## src/rtl/sa_ctrl_pkg.sv

```systemverilog
// Shared systolic-array control types: FSM states, layer config record and
// the config legality check used by both the read and write sequencers.
package sa_ctrl_pkg;

    localparam int CH_DW_MAX = 8;

    typedef enum logic [1:0] {
        IDLE,
        RUN,
        DRAIN
    } fsm_state_t;

    typedef struct packed {
        logic [1:0]           stride;
        logic [3:0]           kernel_dim;
        logic [5:0]           infmap_rows;
        logic [CH_DW_MAX-1:0] num_ch;
    } cfg_t;

    // A pass is meaningful only with a nonzero stride, kernel and channel
    // count, and a kernel that fits inside the feature map.
    function automatic logic cfg_legal(input cfg_t cfg);
        return (cfg.stride != 2'd0) &&
               (cfg.kernel_dim != 4'd0) &&
               ({2'b00, cfg.kernel_dim} <= cfg.infmap_rows) &&
               (cfg.num_ch != '0);
    endfunction

endpackage

```

## src/rtl/wrap_cnt.sv

```systemverilog
// Generic stepping up-counter; wraps to zero when the next value would pass
// the limit, and reports the wrap so counters can be chained as carries.
module wrap_cnt #(
    parameter int W = 4
) (
    input  logic         clk,
    input  logic         rst,
    input  logic         clear,
    input  logic         inc,
    input  logic [W:0]   step,
    input  logic [W:0]   limit,
    output logic [W-1:0] count,
    output logic         wrap
);

    logic [W:0] next_val;

    // One extra bit on the sum keeps the limit compare free of overflow.
    assign next_val = {1'b0, count} + step;
    assign wrap     = inc && (next_val > limit);

    always_ff @(posedge clk or posedge rst) begin
        if (rst) begin
            count <= '0;
        end else if (clear) begin
            count <= '0;
        end else if (inc) begin
            count <= wrap ? '0 : next_val[W-1:0];
        end
    end

endmodule

```

## src/rtl/ofmap_rd_sched.sv

```systemverilog
// Read-address sequencer for ram_out: walks the stored feature map in
// sliding-window order (ry, bx, c, ky, kx), throttled by the array's ready.
module ofmap_rd_sched #(
    parameter int ADDR_DW = 5,
    parameter int CH_DW   = 4,
    parameter int ROWS    = 8
) (
    input  logic               clk,
    input  logic               rst,
    input  logic               start,
    input  logic [1:0]         cfg_stride,
    input  logic [3:0]         cfg_kernel_dim,
    input  logic [5:0]         cfg_infmap_rows,
    input  logic [CH_DW-1:0]   cfg_num_ch,
    input  logic               ready,
    output logic               RAenable,
    output logic [CH_DW-1:0]   ch_select_r,
    output logic [ADDR_DW-1:0] ram_select_r_x,
    output logic [ADDR_DW-1:0] ram_select_r_y,
    output logic [7:0]         addr_r_x,
    output logic [3:0]         addr_r_y,
    output logic               data_valid,
    output logic               win_last,
    output logic               busy,
    output logic               done,
    output logic               cfg_err
);

    import sa_ctrl_pkg::*;

    localparam int RW  = ADDR_DW + 1;
    localparam int CW1 = CH_DW + 1;

    fsm_state_t state;
    cfg_t       cfg_in;
    cfg_t       cfg_q;

    logic start_ok;
    logic issue;

    logic [5:0]    span;
    logic [RW-1:0] pos_lim;
    logic [RW-1:0] ry_step;
    logic [RW-1:0] bx_step;
    logic [4:0]    k_lim;
    logic [CW1-1:0] c_lim;

    logic [3:0]         kx;
    logic [3:0]         ky;
    logic [CH_DW-1:0]   ch;
    logic [ADDR_DW-1:0] bx;
    logic [ADDR_DW-1:0] ry;

    logic wrap_kx;
    logic wrap_ky;
    logic wrap_ch;
    logic wrap_bx;
    logic wrap_ry;

    assign cfg_in = '{
        stride:      cfg_stride,
        kernel_dim:  cfg_kernel_dim,
        infmap_rows: cfg_infmap_rows,
        num_ch:      CH_DW_MAX'(cfg_num_ch)
    };

    assign start_ok = start && (state == IDLE) && cfg_legal(cfg_in);
    assign issue    = (state == RUN) && ready;
    assign RAenable = issue;

    // Limits come from the latched cfg so a changing cfg bus mid-pass is harmless.
    assign span    = cfg_q.infmap_rows - {2'b00, cfg_q.kernel_dim};
    assign pos_lim = RW'(span);
    assign ry_step = RW'(cfg_q.stride);
    assign bx_step = RW'(cfg_q.stride) * RW'(ROWS);
    assign k_lim   = {1'b0, cfg_q.kernel_dim - 4'd1};
    assign c_lim   = CW1'(cfg_q.num_ch - 1'b1);

    wrap_cnt #(.W(4)) u_kx (
        .clk(clk), .rst(rst), .clear(start_ok), .inc(issue),
        .step(5'd1), .limit(k_lim), .count(kx), .wrap(wrap_kx)
    );

    wrap_cnt #(.W(4)) u_ky (
        .clk(clk), .rst(rst), .clear(start_ok), .inc(wrap_kx),
        .step(5'd1), .limit(k_lim), .count(ky), .wrap(wrap_ky)
    );

    wrap_cnt #(.W(CH_DW)) u_ch (
        .clk(clk), .rst(rst), .clear(start_ok), .inc(wrap_ky),
        .step(CW1'(1)), .limit(c_lim), .count(ch), .wrap(wrap_ch)
    );

    wrap_cnt #(.W(ADDR_DW)) u_bx (
        .clk(clk), .rst(rst), .clear(start_ok), .inc(wrap_ch),
        .step(bx_step), .limit(pos_lim), .count(bx), .wrap(wrap_bx)
    );

    wrap_cnt #(.W(ADDR_DW)) u_ry (
        .clk(clk), .rst(rst), .clear(start_ok), .inc(wrap_bx),
        .step(ry_step), .limit(pos_lim), .count(ry), .wrap(wrap_ry)
    );

    assign ch_select_r    = ch;
    assign ram_select_r_x = bx;
    assign ram_select_r_y = ry;
    assign addr_r_x       = {4'b0000, kx};
    assign addr_r_y       = ky;

    // data_valid/win_last trail the issue by one cycle to match the RAM read
    // latency; done is raised on the final issue so it lands with the last data.
    always_ff @(posedge clk or posedge rst) begin
        if (rst) begin
            state      <= IDLE;
            cfg_q      <= '0;
            busy       <= 1'b0;
            done       <= 1'b0;
            cfg_err    <= 1'b0;
            data_valid <= 1'b0;
            win_last   <= 1'b0;
        end else begin
            done       <= 1'b0;
            cfg_err    <= 1'b0;
            data_valid <= issue;
            win_last   <= wrap_ch;
            case (state)
                IDLE: begin
                    if (start) begin
                        if (cfg_legal(cfg_in)) begin
                            cfg_q <= cfg_in;
                            busy  <= 1'b1;
                            state <= RUN;
                        end else begin
                            cfg_err <= 1'b1;
                        end
                    end
                end
                RUN: begin
                    if (wrap_ry) begin
                        done  <= 1'b1;
                        state <= DRAIN;
                    end
                end
                DRAIN: begin
                    busy  <= 1'b0;
                    state <= IDLE;
                end
                default: begin
                    busy  <= 1'b0;
                    state <= IDLE;
                end
            endcase
        end
    end

endmodule
```

## config.mk

```make
export PLATFORM = ihp-sg13g2
export DESIGN_NAME = ofmap_rd_sched
export DESIGN_NICKNAME = d
export VERILOG_FILES = /design/src/rtl/sa_ctrl_pkg.sv /design/src/rtl/wrap_cnt.sv /design/src/rtl/ofmap_rd_sched.sv
export SDC_FILE = /design/constraint.sdc
export NUM_CORES = 1
export LEC_CHECK = 0
export BUFFER_PORTS_ARGS = -buffer_cell sg13g2_buf_2
export CORE_ASPECT_RATIO = 1.2
export CORE_UTILIZATION = 51
export DETAILED_ROUTE_END_ITERATION = 10
export PLACE_DENSITY = 0.83
export SYNTH_ARGS = -nofsm -noshare
export SYNTH_HDL_FRONTEND = slang
export SYNTH_SLANG_ARGS = --single-unit
```

## constraint.sdc

```tcl
create_clock -name clk -period 1.8 [get_ports clk]
set_input_delay 0.27 -clock clk [delete_from_list [all_inputs] [get_ports clk]]
set_output_delay 0.27 -clock clk [all_outputs]
set_load 0.02 [all_outputs]
```

---- Word-level counts from Yosys, hierarchy flattened ----
Cells that the tools add are included.
W data, S select, Z words.
word-level totals
  register bits ........................... 45
  input bits .............................. 20
  output and inout bits ................... 32
  logic and storage cells ................. 84
cells by class
  add/subtract/negate cells ............... 8
  magnitude comparators ................... 6
  equal/unequal tests ..................... 4
  muxes and demuxes ....................... 27
  bitwise operators ....................... 1
  reduce and logical (&&, ||, !) cells .... 23
operator list
  kind                   count
  $mux W4                9
  $mux W5                6
  $add A4 B1 Y5 const B  3
  $gt A6 B6 Y1           2
  $reduce_bool A2 Y1     6
  $logic_and A1 B1 Y1    11
  $gt A5 B4 Y1           2
  $reduce_and A3 Y1      3
  $reduce_bool A8 Y1     1
  $mux W1                7
  $add A5 B2 Y6          1
  $add A5 B5 Y6          1
  $le A4 B6 Y1           1
  $mux W2                3
  $sub A6 B4 Y6          1
  $gt A5 B5 Y1           1
  $sub A4 B1 Y5 const B  1
  $ne A2 B1 Y1 const B   2
  $pmux W2 S2            1
  $reduce_bool A4 Y1     1
  $sub A4 B1 Y4 const B  1
  $eq A2 B1 Y1 const B   1
  $logic_not A2 Y1       1
  $ne A2 B2 Y1 const B   1
  other kinds (2)        2

---- Depth between registers and ports, before layout ----
Gate-level depths: netlist (run 1).
  word-level depth ........................ 10
  depth in mapped cells ................... 12
  mapped depth without buffers ............ 9

---- Hierarchy ----
From an unflattened synthesis (run 1), not the netlist that was laid out.
unflattened totals
  cell total of the unflattened synthesis .. 465
  area, all modules ....................... 6,446.0 um^2
modules (own cells, without submodules)
  module                times used  cells each  area an instance (um^2)  sequential area each (um^2)
  ofmap_rd_sched        1           122         2,235.3                  1,126.7
  wrap_cnt at u_ch ...  3           59          723.9                    196.0
  wrap_cnt at u_bx ...  2           83          1,019.5                  244.9

---- Least setup slack after synthesis (run 1) ----
No wires, ideal clock.
  kind .................................... register to register
  from .................................... register cfg_q[15] (netlist name)
  to ...................................... register u_ry.count[4]
  setup time .............................. 0.122 ns
  arrival ................................. 1.575 ns
  required time ........................... 1.678 ns
  setup slack ............................. 0.103 ns
  stages on the path, launching flop included .. 13
  buffers on the path ..................... 3
  clock period less this slack ............ 1.697 ns
  cells stage by stage .................... dfrbpq_1 > buf_16 > nand2b_1 > a221oi_1 > buf_4 > or3_2 > nand3_1 > a221oi_1 > nor2_1 > a221oi_1 > buf_2 > nand4_1 > nand3_1
on the way
  cells in the longest elaborated chain, start to end .. 10
  elaborated cells on any way between the ends .. 15
  classes of those cells .................. add/sub: 2; order compare: 4; mux: 3; reduce/logical: 6
RTL lines
  item                               line                   text
  start, declared                    ofmap_rd_sched.sv:36   cfg_t cfg_q;
  start signal, assigned             ofmap_rd_sched.sv:130  cfg_q <= cfg_in;
  $sub A4 B1 Y4                      ofmap_rd_sched.sv:76   assign k_lim = {1'b0, cfg_q.kernel_dim - 4'd1};
  $gt A5 B4 Y1                       wrap_cnt.sv:20         assign wrap = inc && (next_val > limit);
  $logic_and A1 B1 Y1 (5 in series)  wrap_cnt.sv:20
  $mux W5                            wrap_cnt.sv:28         count <= wrap ? '0 : next_val[W-1:0];
  $mux W5                            wrap_cnt.sv:27         end else if (inc) begin
  $mux W5                            wrap_cnt.sv:25         end else if (clear) begin
  end signal, assigned               wrap_cnt.sv:28
  end, declared                      wrap_cnt.sv:12         output logic [W-1:0] count,
Parallel ways exist; a longest one is shown, timed or not. The select of a mux whose other input is x is not followed.
A chain may end at the register's enable or synchronous reset.

---- Worst setup path in the final report (run 1) ----
  from .................................... register cfg_q[14] (netlist name)
  to ...................................... register u_ry.count[4]
Same word-level chain as after synthesis.

==> results of run 1 <==
## metal layers
| layer | wire length [um] | global-route usage (%) | up-vias |
|---|---|---|---|
| Metal1 | - | - | 1537 |
| Metal2 | 6206 | 22.15 | 1324 |
| Metal3 | 4215 | 11.17 | 160 |
| Metal5 | 5 | 0 | - |
| Metal4 | 995 | 1.248 | 2 |
## worst min-delay path: cells and delay by family
family,cells,cell delay (ns)
buffers and inverters,1,0.07
AOI/OAI and AO/OA,1,0.04
and+or+nand+nor,1,0.04
## cell type report
type	instances	area (um^2)	share of cell area, %
multi-input cells	286	2976	47.05
flip-flops and latches	42	2067	32.67
repair buffers	110	959.8	15.17
clock buffers	9	130.6	2.065
inverters	20	108.9	1.721
tie cells	7	50.80	0.8032
clock inverters	6	32.66	0.5164
## layout by cell type (no fill, tap or decap), types with 2 or more instances in the layout
cell,Yosys,final
a21o_1,9,9
a21oi_1,33,33
a221oi_1,8,8
a22oi_1,5,5
and2_1,7,7
and3_1,4,4
buf_1,12,51
buf_2,2,54
buf_4,5,11
buf_8,1,3
dfrbpq_1,42,37
dfrbpq_2,0,5
inv_1,20,26
mux2_1,12,12
nand2_1,28,28
nand2b_1,14,13
nand2b_2,1,2
nand3_1,17,17
nand3b_1,4,4
nand4_1,6,6
nor2_1,37,37
nor2b_1,8,7
nor2b_2,2,3
nor3_1,11,10
nor3_2,1,2
nor4_1,12,7
nor4_2,0,5
o21ai_1,33,33
or2_1,6,6
or3_1,4,3
or3_2,3,4
tielo,1,7
xnor2_1,11,11
xor2_1,7,7
## flip-flops by register name (all words and copies together) (netlist names)
name,cells
busy,1
u_ry.count,5
done,1
u_ky.count,4
u_ch.count,4
cfg_err,1
u_bx.count,2
u_kx.count,4
cfg_q,16
state,2
data_valid,1
win_last,1
## cells by family (layout without fill, tap and decap cells)
kind of cell | Yosys count | count (layout) | synth area share, %
other | 1 | 7 | 0.1363
multiplexers | 13 | 13 | 4.465
flip-flops | 42 | 42 | 38.65
XOR/XNOR | 18 | 18 | 4.908
AO/OA/AOI/OAI | 88 | 88 | 16.60
AND/OR/NAND/NOR | 167 | 167 | 28.56
buffers and inverters | 41 | 145 | 6.681
## worst max path at each step
stage | cells past startpoint | from | to | slack, ns
after floorplan | 12 | cfg_q[15]$_DFFE_PP0P_ | u_ry.count[4]$_DFFE_PP0P_ | 0.10
after global placement | 10 | cfg_q[15]$_DFFE_PP0P_ | u_ry.count[3]$_DFFE_PP0P_ | 0.04
after detailed placement | 9 | cfg_q[9]$_DFFE_PP0P_ | u_ry.count[2]$_DFFE_PP0P_ | -0.01
after CTS | 13 | cfg_q[14]$_DFFE_PP0P_ | state[0]$_DFFE_PP0P_ | 0.01
after global routing | 11 | cfg_q[14]$_DFFE_PP0P_ | u_ry.count[3]$_DFFE_PP0P_ | -0.10
final | 11 | cfg_q[14]$_DFFE_PP0P_ | u_ry.count[4]$_DFFE_PP0P_ | 0.04
## metrics by stage
step                hold slack, ns  area, um^2  instances  worst slack, ns  setup TNS (ns)
floorplan                   0.2704        5367        376           0.1028               0
global placement            0.2793        5924        449          0.04484               0
detailed placement          0.2819        5924        449         -0.01157        -0.01496
CTS                         0.1909        6131        468         0.009851               0
global route                0.1874        6325        480          -0.1035         -0.5503
finish                      0.2118        6325        480          0.04168               0
## power breakdown
group | internal [mW] | switching, mW
registers | 1.68 | 0.217
logic | 1.04 | 1.30
clock network | 0.194 | 0.224
total | 2.90 | 1.75
## repair_timing
item | 4_1_cts | 5_1_grt
pin swaps | 3 | 20
setup buffers | 4 | 12
endpoints found under the setup margin | 5 | 17
gates resized for setup | 2 | 18
==> flow_summary.toml, run 1 <==
[floorplan]
row_count = 29
core-area_um2 = 10160
pin_count = 52
start_util_pct = 52.42
die-area_um2 = 18840
fp.dieH_um = 146.9
n_tap_cell = 0
die_w_um = 128.3

[place]
dp_hpwl_um = 8743
gp_congestion = 0.4905
port-buffer-count = 44

[synth]
yosys.cell_types.count = 36
yosysMostFrequentCell = "dfrbpq_1"
ys_top_cells_by_count = "dfrbpq_1, nor2_1, a21oi_1, o21ai_1, nand2_1"
ys_seq_area_share_pct = 38.65
synthesis.area_um2 = 5323
synth.area.top_cells = "dfrbpq_1, a21oi_1, o21ai_1"
synth_top_area_cell = "dfrbpq_1"
ys.flop_type = "dfrbpq_1"
ys_warn_count = 1
synth_top_area_share_pct = 38.65
syn_avg_cell_area_um2 = 14.39
syn_inst = 370
ys_ff_latch = 42

[drt]
routedWlPerCell_um = 23.80
drt-initial-drc-count = 231
drc = 0
routed_wl_um = 11420
via_count = 3023
drtPass1Iterations = 4
final_antenna_net_count = 0
viasPerCell = 6.298

[timing]
hold_viol = 0
worst_slew_pin_slew_ns = 0.3664
fmax_mhz = 568.7
rsz0062_at_grt = "yes"
finalCritPeriodShare_pct = 97.68
drv_fanout = 0
fin_skew_ns = 0.009002
slew_viol_final = 0
max_slew_margin_pct = 85.39
finalCriticalPeriod_ns = 1.758
setup_violations = 0

[grt]
grt_max_degree = 9
groute.usage.overall_pct = 8.329
grt_pass1_vias = 2836
antenna_found_initial = 0
grt_first_pass_wirelength_um = 17610
grt-ovfl-total = 0

[critical_path]
worst_path_largest_cell_delay_ns = 0.21
r2r-start = "cfg_q[14]$_DFFE_PP0P_"
critPathKind = "register to register"
cp_cell_sequence = "nor2b_2, a221oi_1, buf_2, o21ai_1, nand3_1, nand2_1, nand4_1, a221oi_1, buf_4, nand4_1, nand3_1"
reg2reg_slack_ns = 0.04
start_kind = "register"
path_max_fanout = 8
reg2regPathDepth = 11
critPathArrivalTime_ns = 1.88
reg2reg_to = "u_ry.count[4]$_DFFE_PP0P_"
critPathSlowestCell = "a221oi_1"
path_buf_inv = 2
worstSetupEndpointType = "register"
required_ns = 1.92
cpLargestDelayFamily = "simple AND/OR/NAND/NOR gates"

[pwr]
ir_drop_mv = 9.389
p_total_mw = 4.651
power_density_nw_per_um2 = 735.3
leakage_nw = 271.1

[final_layout]
nets = 496
diodes = 0
area_growth_pct = 18.81
drive_gt1_share_pct = 18.75
fillers = 549
fin_util_pct = 62.28

[min_path]
min_path_type = "input pin to register"
min_path_cells = 3
hold-path-endpoint = "cfg_q[18]$_DFFE_PP0P_"
hold_path.startpoint = "cfg_stride[0]"

[clock_tree]
cts-root-buf = "buf_4"
numCtsBuffers = 9
cts_sinks = 42
cts_max_level = 3
clock_latency_ns = 0.23
clk_pin_slew_ns = 0.05
cts_tree = "built"
clk_path_buf_depth = 2
hold_buffers = 0

[status]
status = "complete, no violations"

[run]
maxCapViolations = 0
No activity file was read; power rests on OpenSTA's default activity.
==> inputs of run 2 (changes only) <==
--- a/config.mk
+++ b/config.mk
@@ -7,9 +7,9 @@
 export LEC_CHECK = 0
 export BUFFER_PORTS_ARGS = -buffer_cell sg13g2_buf_2
 export CORE_ASPECT_RATIO = 1.2
-export CORE_UTILIZATION = 51
+export CORE_UTILIZATION = 43
 export DETAILED_ROUTE_END_ITERATION = 10
-export PLACE_DENSITY = 0.83
+export PLACE_DENSITY = 0.7
 export SYNTH_ARGS = -nofsm -noshare
 export SYNTH_HDL_FRONTEND = slang
 export SYNTH_SLANG_ARGS = --single-unit
==> constraint.sdc (replaced) <==
create_clock -name clk -period 1.9 [get_ports clk]
set_input_delay 0.285 -clock clk [delete_from_list [all_inputs] [get_ports clk]]
set_output_delay 0.285 -clock clk [all_outputs]
set_load 0.02 [all_outputs]
==> run 2 against run 1 <==
Clock-buffer cell count did not move. Hold slack improved by 0.0053 ns. Combinational power fell by 10%. Non-clock buffer count shrank 8. Global-route usage decreased by 1.0 points. Clock skew is 0.0027 ns lower. First-iteration DRC count decreased by 34%. Via count is 3.1% lower. Critical path type unchanged. Largest power group unchanged. Highest routed layer is now Metal4.
==> flow_summary.toml, run 2 (synthesis results as in run 1) <==
[pwr]
combPwrFrac_pct = 48.7
sequentialPowerShare_pct = 42.0
power_density_nw_per_um2 = 696.2
p_total_mw = 4.307
ir_drop_mv = 4.715
leakage_nw = 378.6
netSwitchingFraction_pct = 36.74
pwr-share-clk_pct = 9.3
power.internal_mw = 2.725
p_switching_mw = 1.582

[timing]
fmax_mhz = 564.6
drv_fanout = 0
setup_tns_ns = 0
finalCriticalPeriod_ns = 1.771
hold_slack_ns = 0.2171
worst_slew_pin_slew_ns = 0.3369
max_slew_margin_pct = 86.56
hold_viol = 0
finalCritPeriodShare_pct = 93.22
slew_viol_final = 0
fin_skew_ns = 0.006331
setup_violations = 0

[clock_tree]
cts_sinks = 42
cts_tree = "built"
cts_max_level = 3
clock_latency_ns = 0.24
clk_path_buf_depth = 2
cts-root-buf = "buf_4"
hold_buffers = 0
clk_pin_slew_ns = 0.05
numCtsBuffers = 9

[floorplan]
die-area_um2 = 21430
n_tap_cell = 0
row_count = 31
start_util_pct = 44.86
fp.dieH_um = 156.9
core-area_um2 = 11870
pin_count = 52
die_w_um = 136.6

[final_layout]
regMostFlops = "cfg_q"
reg.largest.list = "cfg_q: 16 flops, u_ry.count: 5 flops"
diodes = 0
area_growth_pct = 16.22
drive_gt1_share_pct = 18.01
nets = 488
largest_reg_flops = 16
fillers = 730
mostFrequentLayoutCell = "buf_2"
mostFrequentLayoutCells = "buf_2, buf_1, nor2_1, dfrbpq_1, o21ai_1"
final_area_um2 = 6187

[drt]
drc = 0
final_antenna_net_count = 0
routed_wl_um = 10980
via_count = 2929
drtPass1Iterations = 4
drt-initial-drc-count = 152
routedWlPerCell_um = 23.27
viasPerCell = 6.206

[critical_path]
critPathArrivalTime_ns = 1.89
critPathSlowestCell = "dfrbpq_2"
cpLargestDelayFamily = "compound AO/OA/AOI/OAI gates"
worst_path_largest_cell_delay_ns = 0.21
start_kind = "register"
path_buf_inv = 4
cp_cell_sequence = "nand2b_1, a221oi_1, buf_2, buf_1, buf_1, o21ai_1, a21o_1, a21o_1, a22oi_1, or3_2, buf_1, and4_1"
path_max_fanout = 7
critPathKind = "register to register"
worstSetupEndpointType = "register"
path_common_cell = "buf_1"
required_ns = 2.02

[grt]
groute.usage.overall_pct = 7.307
grt_pass1_vias = 2846
grt_first_pass_wirelength_um = 17700
grt-ovfl-total = 0
grt_max_degree = 9
antenna_found_initial = 0

[status]
status = "complete, no violations"

[run]
maxCapViolations = 0

[place]
port-buffer-count = 44
dp_hpwl_um = 8559
dpl_cell_area_um2 = 5817
gp_congestion = 0.4716

[min_path]
min_path_type = "input pin to register"
run 2: changes by cell type in the layout (fill, tap and decap cells not counted), sizes merged:
cell | previous run | this run
buf | 119 | 111
run 2: timing repair:
| action | 4_1_cts | 5_1_grt |
|---|---|---|
| endpoints found under the setup margin | 0 | 13 |
| hold endpoints to repair | 0 | 0 |
| setup buffers | 0 | 19 |
| gates resized for setup | 0 | 14 |
run 2: area by class of cell:
type / instances / area (um^2) / share of cell area, %
Clock buffer: 9 / 130.6 / 2.111
Clock inverter: 6 / 32.66 / 0.5279
Inverter: 20 / 108.9 / 1.760
Multi-Input combinational cell: 286 / 2928 / 47.33
Sequential cell: 42 / 2068 / 33.43
Tie cell: 7 / 50.80 / 0.8211
Timing Repair Buffer: 102 / 867.3 / 14.02
run 2: metal layers:
metal	vias to the layer above	part of all wire (%)	wire (um)	GRT usage [%]
Metal5	-	0	0	0
Metal4	0	3.7	406	0
Metal3	77	39	4301	10.31
Metal2	1329	57	6275	19.94
Metal1	1523	-	-	-
run 2: path summary, 6_finish.rpt:
check | depth (start not counted) | slack [ns] | startpoint | end
min | 3 | 0.22 | cfg_stride[0] | cfg_q[18]$_DFFE_PP0P_
min in group asynchronous | 2 | 0.42 | rst | u_ry.count[2]$_DFFE_PP0P_
max | 12 | 0.13 | cfg_q[15]$_DFFE_PP0P_ | u_bx.count[3]$_DFFE_PP0P_
max in group asynchronous | 4 | 1.03 | rst | cfg_q[8]$_DFFE_PP0P_
min reg2reg | 2 | 0.29 | busy$_DFFE_PP0P_ | busy$_DFFE_PP0P_
max reg2reg | 12 | 0.13 | cfg_q[15]$_DFFE_PP0P_ | u_bx.count[3]$_DFFE_PP0P_
run 2: power groups by stage:
stage | logic (mW) | registers, mW | clock network [mW]
floorplan | 1.48 | 1.81 | 0
global placement | 1.89 | 1.80 | 0
detailed placement | 1.93 | 1.81 | 0
CTS | 1.94 | 1.80 | 0.416
global route | 2.32 | 1.84 | 0.455
finish | 2.10 | 1.81 | 0.402
run 2: worst min-delay path: cells and delay by family:
family | cells | cell delay, ns
buffers and inverters | 1 | 0.07
AO/OA/AOI/OAI | 1 | 0.04
AND/OR/NAND/NOR | 1 | 0.03
run 2: metrics by stage:
step / utilization, % / setup WS (ns) / std cells
final: 52.13 / 0.1288 / 472
after detailed placement: 49.01 / 0.04170 / 438
after floorplan: - / 0.2028 / 376
after global placement: 49.01 / 0.09219 / 438
after CTS: 50.39 / 0.01627 / 453
after global routing: 52.13 / -0.01482 / 472
==> inputs of run 3 (changes only) <==
--- a/config.mk
+++ b/config.mk
@@ -8,6 +8,7 @@
 export BUFFER_PORTS_ARGS = -buffer_cell sg13g2_buf_2
 export CORE_ASPECT_RATIO = 1.2
 export CORE_UTILIZATION = 43
+export CTS_BUF_LIST = sg13g2_buf_2
 export DETAILED_ROUTE_END_ITERATION = 10
 export PLACE_DENSITY = 0.7
 export SYNTH_ARGS = -nofsm -noshare
==> constraint.sdc (replaced) <==
create_clock -name clk -period 1.9 [get_ports clk]
set_input_delay 0 -clock clk [delete_from_list [all_inputs] [get_ports clk]]
set_output_delay 0 -clock clk [all_outputs]
set_load 0.02 [all_outputs]
==> run 3 against run 2 <==
Setup slack got worse by 0.031 ns. Final area rose by 3.4%. Sequential power barely moved. Clock power fell by 23%. Wire length rose by 6.0%. Clock skew rose by 0.0078 ns. Register-to-register slack got worse by 0.03 ns. Core utilization rose by 1.8 points. Hold slack got worse by 0.17 ns. Critical path type unchanged. Critical endpoint is now u_ry.count[3]$_DFFE_PP0P_. Largest cell class unchanged.
==> flow_summary.toml, run 3 (synthesis results as in run 1) <==
[critical_path]
cp_cell_sequence = "nor2b_2, a221oi_1, buf_2, o21ai_1, nand3_1, nand2_1, nand4_1, a221oi_1, buf_4, nand3_1, a21oi_1"
required_ns = 2.06
start_kind = "register"
worst_path_largest_cell_delay_ns = 0.22
critPathSlowestCell = "a221oi_1"
worstSetupEndpointType = "register"
critPathKind = "register to register"
path_max_fanout = 8
critPathArrivalTime_ns = 1.96

[pwr]
leakage_nw = 366.2
ir_drop_mv = 13.89
power_density_nw_per_um2 = 668.6
p_total_mw = 4.277

[place]
dp_hpwl_um = 8557
dpl_cell_area_um2 = 5786
port-buffer-count = 44
gp_congestion = 0.4725

[drt]
drc = 0
routed_wl_um = 11650
via_count = 3049
viasPerCell = 6.300
routedWlPerCell_um = 24.06
drt-initial-drc-count = 189
drtPass1Iterations = 4
final_antenna_net_count = 0

[timing]
finalCritPeriodShare_pct = 94.88
drv_fanout = 0
slew_viol_final = 0
fin_skew_ns = 0.01414
hold_viol = 0
worst_slew_pin_slew_ns = 0.3994
fmax_mhz = 554.7
rsz0062_at_grt = "yes"
setup_violations = 0
max_slew_margin_pct = 84.07
hold_slack_ns = 0.04329
finalCriticalPeriod_ns = 1.803

[grt]
grt_pass1_vias = 2857
grt_max_degree = 9
grt-ovfl-total = 0
grt_first_pass_wirelength_um = 18020
antenna_found_initial = 0
groute.usage.overall_pct = 7.484

[final_layout]
largest_reg_flops = 16
fin_util_pct = 53.91
reg.largest.list = "cfg_q: 16 flops, u_ry.count: 5 flops"
final_area_um2 = 6398
fillers = 713
area_growth_pct = 20.18
nets = 500
diodes = 0
drive_gt1_share_pct = 15.91
mostFrequentLayoutCell = "buf_2"
mostFrequentLayoutCells = "buf_2, buf_1, dfrbpq_1, nor2_1"
regMostFlops = "cfg_q"

[floorplan]
core-area_um2 = 11870
start_util_pct = 44.86
die-area_um2 = 21430
row_count = 31
die_w_um = 136.6
pin_count = 52
n_tap_cell = 0
fp.dieH_um = 156.9

[clock_tree]
numCtsBuffers = 9
cts_max_level = 3
cts-root-buf = "buf_2"
clock_latency_ns = 0.28
clk_path_buf_depth = 2
clk_pin_slew_ns = 0.08
cts_tree = "built"
cts_sinks = 42

[min_path]
min_path_type = "input pin to register"

[status]
status = "complete, no violations"

[run]
maxCapViolations = 0
[run 3: stage by stage]
stage / instances / setup WS, ns / TNS (ns)
floorplan: 376 / 0.2028 / 0
global placement: 435 / 0.1107 / 0
detailed placement: 435 / 0.06131 / 0
CTS: 466 / 0.02333 / 0
global route: 484 / -0.08050 / -0.3290
finish: 484 / 0.09730 / 0
[run 3: routing by layer]
metal / share of wire, % / track usage, % / routed length [um] / vias to the layer above
Metal3: 38 / 10.31 / 4422 / 122
Metal5: 0 / 0 / 0 / -
Metal4: 5.4 / 0.06460 / 625 / 0
Metal1: - / - / - / 1546
Metal2: 57 / 20.67 / 6598 / 1381
[run 3: power breakdown]
part,switching (mW),internal (mW),total [mW]
clock,0.207,0.103,0.310
sequential,0.221,1.57,1.80
combinational,1.18,0.991,2.17
[run 3: layout make-up]
| class | count | area [um^2] | share of cell area [%] |
|---|---|---|---|
| clock buffers | 9 | 81.65 | 1.276 |
| clock inverters | 6 | 32.66 | 0.5105 |
| inverters | 20 | 108.9 | 1.702 |
| multi-input cells | 286 | 2934 | 45.86 |
| flip-flops and latches | 42 | 2063 | 32.25 |
| tie cells | 7 | 50.80 | 0.7941 |
| repair buffers | 114 | 1127 | 17.61 |
[run 3: worst max-delay path, delay by kind of cell (launching register included)]
family,cells,cell delay (ns)
simple gates,5,0.57
compound gates,4,0.57
buf+inv,2,0.33
flops,1,0.21
[run 3: what timing repair did]
item                                    in CTS  in global routing
setup buffers                                0                 18
resized for setup                            0                 11
endpoints found under the setup margin       0                 11
hold buffers                                16                  1
hold endpoints to repair                    16                  1
[run 3: path summary, 6_finish.rpt]
kind / startpoint / to / slack, ns / cells past startpoint
max reg2reg: cfg_q[14]$_DFFE_PP0P_ / u_ry.count[3]$_DFFE_PP0P_ / 0.1 / 11
max in group asynchronous: rst / u_kx.count[0]$_DFFE_PP0P_ / 1.31 / 4
max: cfg_q[14]$_DFFE_PP0P_ / u_ry.count[3]$_DFFE_PP0P_ / 0.1 / 11
min in group asynchronous: rst / u_ry.count[2]$_DFFE_PP0P_ / 0.06 / 2
min: ready / data_valid$_DFF_PP0_ / 0.04 / 3
min reg2reg: busy$_DFFE_PP0P_ / busy$_DFFE_PP0P_ / 0.30 / 2
